[src/rtl/chaser_pkg.sv]
// Shared state encoding and direction constants for the LED chaser.
package chaser_pkg;

  typedef enum logic [1:0] {
    IDLE    = 2'd0,
    MOVE_UP = 2'd1,
    MOVE_DN = 2'd2
  } chaser_state_e;

  localparam logic DIR_UP = 1'b0;
  localparam logic DIR_DN = 1'b1;

endpackage

[src/rtl/tick_led_chaser_rise_detect.sv]
// Registered-previous rising-edge detector used for the reverse key.
module rise_detect (
  input  logic clk,
  input  logic reset,
  input  logic d,
  output logic rise
);

  logic d_q;

  always_ff @(posedge clk) begin
    if (reset) d_q <= 1'b0;
    else       d_q <= d;
  end

  assign rise = d & ~d_q;

endmodule

[src/rtl/tick_led_chaser.sv]
// Bouncing single-LED chaser stepped by divider ticks.
// Optional tick prescaler enabled by defining CHASER_TICK_DIV_EN.
module tick_led_chaser
  import chaser_pkg::*;
#(
  parameter int N        = 8,
  parameter int PW       = $clog2(N),
  parameter int TICK_DIV = 4
) (
  input  logic          clk,
  input  logic          reset,
  input  logic          tick,
  input  logic          run,
  input  logic          rev_key,
  output logic [N-1:0]  leds,
  output logic [PW-1:0] pos,
  output logic          dir,
  output logic          lap
);

  localparam logic [PW-1:0] LAST = PW'(N - 1);

  chaser_state_e state, state_n;
  logic [PW-1:0] pos_n;
  logic [N-1:0]  leds_n;
  logic          dir_n, lap_n;
  logic          rev_pend, rev_pend_n;
  logic          rise, rev_eff, adv;

  rise_detect u_rev_edge (
    .clk   (clk),
    .reset (reset),
    .d     (rev_key),
    .rise  (rise)
  );

`ifdef CHASER_TICK_DIV_EN
  localparam int CW = (TICK_DIV > 1) ? $clog2(TICK_DIV) : 1;
  logic [CW-1:0] pre_cnt;

  // Only ticks that arrive while running advance the prescaler.
  always_ff @(posedge clk) begin
    if (reset) begin
      pre_cnt <= '0;
    end else if (tick && run) begin
      if (pre_cnt == CW'(TICK_DIV - 1)) pre_cnt <= '0;
      else                               pre_cnt <= pre_cnt + CW'(1);
    end
  end

  assign adv = tick & run & (pre_cnt == CW'(TICK_DIV - 1));
`else
  localparam int tick_div_unused = TICK_DIV;
  assign adv = tick & run;
`endif

  // An edge arriving in the same cycle as a step reverses that very step.
  assign rev_eff = rev_pend | rise;

  always_comb begin
    state_n    = state;
    pos_n      = pos;
    dir_n      = dir;
    lap_n      = 1'b0;
    rev_pend_n = rev_pend | rise;
    if (adv) begin
      rev_pend_n = 1'b0;
      case (state)
        IDLE: begin
          state_n = MOVE_UP;
          pos_n   = '0;
          dir_n   = DIR_UP;
        end
        MOVE_UP: begin
          if (rev_eff) begin
            state_n = MOVE_DN;
            dir_n   = DIR_DN;
            if (pos != '0) pos_n = pos - PW'(1);
          end else if (pos == LAST) begin
            state_n = MOVE_DN;
            dir_n   = DIR_DN;
            pos_n   = LAST - PW'(1);
            lap_n   = 1'b1;
          end else begin
            pos_n = pos + PW'(1);
          end
        end
        default: begin
          if (rev_eff) begin
            state_n = MOVE_UP;
            dir_n   = DIR_UP;
            if (pos != LAST) pos_n = pos + PW'(1);
          end else if (pos == '0) begin
            state_n = MOVE_UP;
            dir_n   = DIR_UP;
            pos_n   = PW'(1);
            lap_n   = 1'b1;
          end else begin
            pos_n = pos - PW'(1);
          end
        end
      endcase
    end
    leds_n = '0;
    if (state_n != IDLE) leds_n[pos_n] = 1'b1;
  end

  always_ff @(posedge clk) begin
    if (reset) begin
      state    <= IDLE;
      pos      <= '0;
      dir      <= DIR_UP;
      lap      <= 1'b0;
      leds     <= '0;
      rev_pend <= 1'b0;
    end else begin
      state    <= state_n;
      pos      <= pos_n;
      dir      <= dir_n;
      lap      <= lap_n;
      leds     <= leds_n;
      rev_pend <= rev_pend_n;
    end
  end

endmodule

[config.mk]
export PLATFORM = ihp-sg13g2
export DESIGN_NAME = tick_led_chaser
export DESIGN_NICKNAME = d
export VERILOG_FILES = /design/src/rtl/chaser_pkg.sv /design/src/rtl/tick_led_chaser_rise_detect.sv /design/src/rtl/tick_led_chaser.sv
export SDC_FILE = /design/constraint.sdc
export NUM_CORES = 1
export LEC_CHECK = 0
export ABC_CLOCK_PERIOD_IN_PS = 3410
export BUFFER_PORTS_ARGS = -buffer_cell sg13g2_buf_1
export CAP_MARGIN = 30
export CORE_AREA = 20 20 83 86
export DETAILED_ROUTE_END_ITERATION = 10
export DIE_AREA = 0 0 103 106
export GPL_TIMING_DRIVEN = 0
export PLACE_DENSITY_LB_ADDON = 0.05
export SYNTH_ARGS = -nofsm -noshare
export SYNTH_HDL_FRONTEND = slang
export SYNTH_SLANG_ARGS = --single-unit
[constraint.sdc]
create_clock -name clk -period 3.41 [get_ports clk]
set_clock_uncertainty 0.1 [all_clocks]
set_input_delay 0.682 -clock clk [delete_from_list [all_inputs] [get_ports clk]]
set_output_delay 0.682 -clock clk [all_outputs]
set_load 0.05 [all_outputs]
==> flow_summary.yaml, run 1 <==
run_status:
  status: "completed"
sta:
  fin_crit_ps: 1777
  rsz0062_at_grt: "no"
  setup_slack_ps: 1633
  tns_ps: 0
  post-route-period-util: 0.5211
  worstMarginPinSlew_ps: 283.4
  relSlewSlack: 0.8870
  finalHoldViolations: 0
  setup_viol: 0
  max_freq_mhz: 562.8
  maxSlewViolCount: 0
  drv_fanout: 0
setup_path:
  crit_fanout: 5
  cp-end-kind: "flip-flop"
  path_cells: "buf_1 -> nor2b_2 -> o21ai_1 -> nand4_1 -> a221oi_1 -> nand4_1 -> nor2_1"
  worstPathRequired_ps: 3370
  crit_top_cell: "nand4_1"
  max_stage_delay_ps: 280
  cp_slowest_cell: "a221oi_1"
  crit_buf_inv: 1
  criticalPathCategory: "primary input to flip-flop"
  cp-start-kind: "primary input"
  path_delay_family: "simple AND/OR/NAND/NOR gates"
  worstPathArrival_ps: 1740
die:
  ios: 18
  core_area_um2: 3774
  fp.dieW_um: 103
  die_area_um2: 10920
  nWellTaps: 0
  chipHeight_um: 106
  initial_utilization: 0.4264
  rows: 16
logic_synthesis:
  yosysSeqAreaShare: 0.5175
  ys.flop_type: "dfrbpq_1"
  yosys.area.top_type: "dfrbpq_1"
  synth_common_cells: "19 x nor2_1, 17 x dfrbpq_1, 9 x a21oi_1"
  synth_cell_types: 25
  syn-cell-area_um2: 1609
  synth_top_area_share: 0.5175
  ys_seq_elements: 17
  yosysMostFrequentCell: "nor2_1"
  yosys_warnings: 1
  syn_inst: 104
  avgSynthCellArea_um2: 15.47
  synth_area_leaders: "dfrbpq_1 52%, nor2_1 8.6%, a21oi_1 5.1%"
min_path:
  hold_class: "flip-flop to flip-flop"
drt:
  vias: 805
  viasPerCell: 5.439
  first_iter_violations: 62
  drc: 0
  wl_per_cell_um: 19.70
  drt_wl_total_um: 2915
  antenna_left: 0
  first_pass_iters: 4
clocking:
  cts_buffer_depth: 2
  cts_tree: "built"
  clk_latency_ps: 190
  cts_max_level: 2
  cts_resized: 0
  cts_buffers: 5
  clock_sinks: 17
  clockRootBuffer: "buf_2"
  cts_hold_buf: 0
  path_clk_slew_ps: 60
  postCtsSetupRepairBufs: 0
finish:
  fillers: 250
  drive_gt1_frac: 0.07432
  design_area_um2: 1932
  n_antenna_cell: 0
  multi_input_area_um2: 711.2
  finalNetCount: 152
  seqCellArea_um2: 832.8
  areaGrowthSynthToFinish_pct: 20.07
  final_cell_count_no_fill: 148
power_and_ir_drop:
  total_power_mw: 0.3873
  p_leak_nw: 117.0
  p_per_area_nw_per_um2: 200.4
  vdd_drop_max_uv: 1263
placement:
  routabilityCongestion: 0.4776
  pre_cts_ws_ps: 1440
  placed_cells: 140
  placed_area_um2: 1871
  io_buffers: 17
  hpwl_um: 2230
grt:
  overflow: 0
  grt_pass1_wl_um: 4903
  antenna_found_initial: 0
  grtUsageTotal: 0.04161
  grt_max_degree: 9
  grt_pass1_vias: 821
  use_metal3: 0.06122
  grtUsagemetal4: 0
  metal2_usage: 0.1131
  busiest_layer: "Metal2"
run:
  drv_cap: 0
==> routing by layer <==
metal,routed length [µm],up-vias
Metal1,-,443
Metal2,1558,347
Metal3,1297,15
Metal4,58,0
Metal5,0,-
==> final timing paths <==
kind | start | to | slack, ps | cells after the start
worst min-delay path | dir$_SDFFE_PP0P_ | dir$_SDFFE_PP0P_ | 260 | 3
worst max register to register | state[1]$_SDFF_PP0_ | leds[1]$_SDFF_PP0_ | 1910 | 7
worst min register to register | dir$_SDFFE_PP0P_ | dir$_SDFFE_PP0P_ | 260 | 3
worst max-delay path | rev_key | leds[1]$_SDFF_PP0_ | 1630 | 7
==> final cells by class <==
cell class	count	share of cell area
plain buffers	3	0.01315
clock buffers	5	0.02347
clock inverters	3	0.008451
inverters	6	0.01690
multi-input cells	77	0.3681
flip-flops and latches	17	0.4310
tie cells	17	0.06385
repair buffers	20	0.07512
==> per-stage QoR <==
| stage | util | hold slack (ps) |
|---|---|---|
| 2_1_floorplan | - | 222.4 |
| 3_3_place_gp | 0.4899 | 239.7 |
| 3_5_place_dp | 0.4957 | 238.6 |
| 4_1_cts | 0.5120 | 260.1 |
| 5_1_grt | 0.5120 | 277.8 |
| 6_report | 0.5120 | 256.8 |
==> cell families after synthesis <==
family / after synthesis / share of synthesized area
buffers and inverters: 9 / 0.03608
other: 1 / 0.004510
multiplexers: 1 / 0.01127
AND/OR/NAND/NOR: 53 / 0.2864
flip-flops: 17 / 0.5175
AO/OA/AOI/OAI: 23 / 0.1443
==> flip-flops by register name, indices dropped and copies added (netlist names) <==
register        count
leds                8
pos                 3
state               2
dir                 1
lap                 1
rev_pend            1
u_rev_edge.d_q      1
==> tightest hold or removal path, cell delays in order (launching register included) <==
cell and delay [ps]:
dfrbpq_1 190, a21oi_1 40, a21oi_1 30, nor2b_1 60
==> report_power, final <==
part           switching (mW)  total, mW  internal [mW]
sequential            0.00274      0.277          0.274
combinational          0.0219     0.0316        0.00970
clock                  0.0472     0.0790         0.0318
==> layout by cell type (no fill, tap or decap), drive strengths merged <==
master | Yosys | layout
nor4 | 2 | 2
a21oi | 9 | 9
nand2b | 2 | 2
buf | 3 | 28
mux2 | 1 | 1
nor2b | 5 | 5
nand3b | 1 | 1
nand3 | 4 | 4
nor3 | 7 | 7
a22oi | 2 | 2
nor2 | 19 | 19
inv | 6 | 9
nand2 | 7 | 7
and3 | 1 | 1
a221oi | 3 | 3
or2 | 1 | 1
nand4 | 2 | 2
and2 | 2 | 2
o21ai | 8 | 8
a21o | 1 | 1
tiehi | 1 | 17
dfrbpq | 17 | 17
(Power assumes the default switching activity.)
==> inputs of run 2 (changes only) <==
- ABC_CLOCK_PERIOD_IN_PS: 3410 -> 1450
- clock period: 3.41 -> 1.45 ns (I/O delays scaled with it)
==> flow_summary.yaml, run 2 (synthesized netlist as in run 1, its figures left out) <==
run_status:
  status: "completed"
setup_path:
  r2r_slack_ps: 120
  crit_top_cell: "buf_1"
  crit_fanout: 5
  cp-start-kind: "primary input"
  cp_slowest_cell: "o21ai_1"
  crit_buf_inv: 4
  max_stage_delay_ps: 160
  path_cells: "buf_1 -> nor2b_2 -> o21ai_1 -> buf_1 -> nand2_1 -> a221oi_1 -> buf_2 -> buf_1 -> nand2_1 -> nor2_1"
  worstPathArrival_ps: 1300
  worstPathRequired_ps: 1410
  cp-end-kind: "flip-flop"
  path_delay_family: "buffers and inverters"
  criticalPathCategory: "primary input to flip-flop"
finish:
  drive_gt1_frac: 0.09934
  areaGrowthSynthToFinish_pct: 23.90
  layout_common_cells: "22 x buf_1, 19 x nor2_1, 17 x tiehi, 16 x dfrbpq_1"
  finalNetCount: 155
  final_cell_count_no_fill: 151
  top_regs: "leds: 8 flops, pos: 3 flops, state: 2 flops"
  layout_commonest_cell: "buf_1"
  n_antenna_cell: 0
  fillers: 246
  largest_reg_flops: 8
  top_register: "leds"
grt:
  grtUsagemetal4: 0
  grt_pass1_wl_um: 4989
  overflow: 0
  use_metal3: 0.06221
  metal2_usage: 0.1145
  grt_pass1_vias: 838
  grtUsageTotal: 0.04219
  busiest_layer: "Metal2"
  grt_max_degree: 9
  antenna_found_initial: 0
drt:
  drc: 0
  first_pass_iters: 4
  vias: 825
  wl_per_cell_um: 19.64
  wl_metal3_um: 1328
  route.metal4.wl_um: 97
  wl_metal2_um: 1540
  antenna_left: 0
  viasPerCell: 5.464
  drt_wl_total_um: 2965
  first_iter_violations: 90
sta:
  max_freq_mhz: 747.5
  relSlewSlack: 0.8857
  fin_crit_ps: 1338
  drv_fanout: 0
  setup_viol: 0
  finalHoldViolations: 0
  post-route-period-util: 0.9226
  maxSlewViolCount: 0
  worstMarginPinSlew_ps: 286.5
  tns_ps: 0
  setup_slack_ps: 112.2
clocking:
  clk_latency_ps: 190
  cts_buffers: 5
  path_clk_slew_ps: 60
  clockRootBuffer: "buf_2"
  cts_hold_buf: 0
  clock_sinks: 17
  cts_max_level: 2
  cts_buffer_depth: 2
  cts_tree: "built"
die:
  initial_utilization: 0.4264
  rows: 16
  die_area_um2: 10920
  fp.dieW_um: 103
  core_area_um2: 3774
  chipHeight_um: 106
  ios: 18
  nWellTaps: 0
power_and_ir_drop:
  vdd_drop_max_uv: 2969
  swShare: 0.1853
  clock_power_share: 0.203
  p_per_area_nw_per_um2: 458.0
  p_int_mw: 0.7440
  p_leak_nw: 114.4
  total_power_mw: 0.9133
  netSwitchingPower_mw: 0.1692
  power_frac_comb: 0.085
  seq_power_share: 0.713
placement:
  pre_cts_ws_ps: -128.4
  io_buffers: 17
  placed_cells: 140
  hpwl_um: 2230
  routabilityCongestion: 0.4776
min_path:
  hold_class: "primary input to flip-flop"
run:
  drv_cap: 0
[run 2: changes by cell type in the layout (fill, tap and decap cells not counted)]
cell	before	now
dfrbpq_1	17	16
nand2b_1	2	1
nand2b_2	0	1
buf_8	0	2
dfrbpq_2	0	1
buf_1	21	22
[run 2: final timing paths]
kind | from | end | cells past startpoint
setup / recovery | rev_key | leds[0]$_SDFF_PP0_ | 10
hold / removal | rev_key | u_rev_edge.d_q$_SDFF_PP0_ | 2
hold reg to reg | dir$_SDFFE_PP0P_ | dir$_SDFFE_PP0P_ | 3
setup reg to reg | pos[1]$_SDFF_PP0_ | leds[5]$_SDFF_PP0_ | 6
[run 2: power groups by stage]
stage / registers, mW / clock network (mW) / logic (mW)
floorplan: 0.670 / 0 / 0.0449
global placement: 0.661 / 0 / 0.0714
detailed placement: 0.661 / 0 / 0.0735
CTS: 0.650 / 0.195 / 0.0736
global route: 0.650 / 0.217 / 0.0853
finish: 0.651 / 0.185 / 0.0772
[run 2: cell type report]
cell class                 count  area [µm²]  area share
sequential                    17       834.6      0.4186
multi-input combinational     77       716.7      0.3594
timing repair buffer          23       185.1     0.09281
tie                           17       123.4     0.06187
clock buffer                   5       45.36     0.02275
buffer                         3       39.92     0.02002
inverter                       6       32.66     0.01638
clock inverter                 3       16.33    0.008189
[run 2: layer usage]
| metal | vias to the layer above | part of all wire |
|---|---|---|
| Metal3 | 21 | 0.45 |
| Metal1 | 447 | - |
| Metal5 | - | 0 |
| Metal2 | 357 | 0.52 |
| Metal4 | 0 | 0.033 |
[run 2: timing repair]
item | CTS | global route
setup endpoints to repair | 2 | 9
setup buffers | 2 | 1
pin swaps | 1 | 5
gates resized for setup | 0 | 6
endpoints found under the hold margin | 0 | 0
[run 2: through the flow]
| step | util | cell area [µm²] | hold slack (ps) |
|---|---|---|---|
| floorplan | - | 1725 | 222.4 |
| global route | 0.5284 | 1994 | 171.1 |
| global placement | 0.4899 | 1849 | 239.7 |
| detailed placement | 0.4957 | 1871 | 238.6 |
| finish | 0.5284 | 1994 | 175.5 |
| CTS | 0.5163 | 1949 | 158.9 |
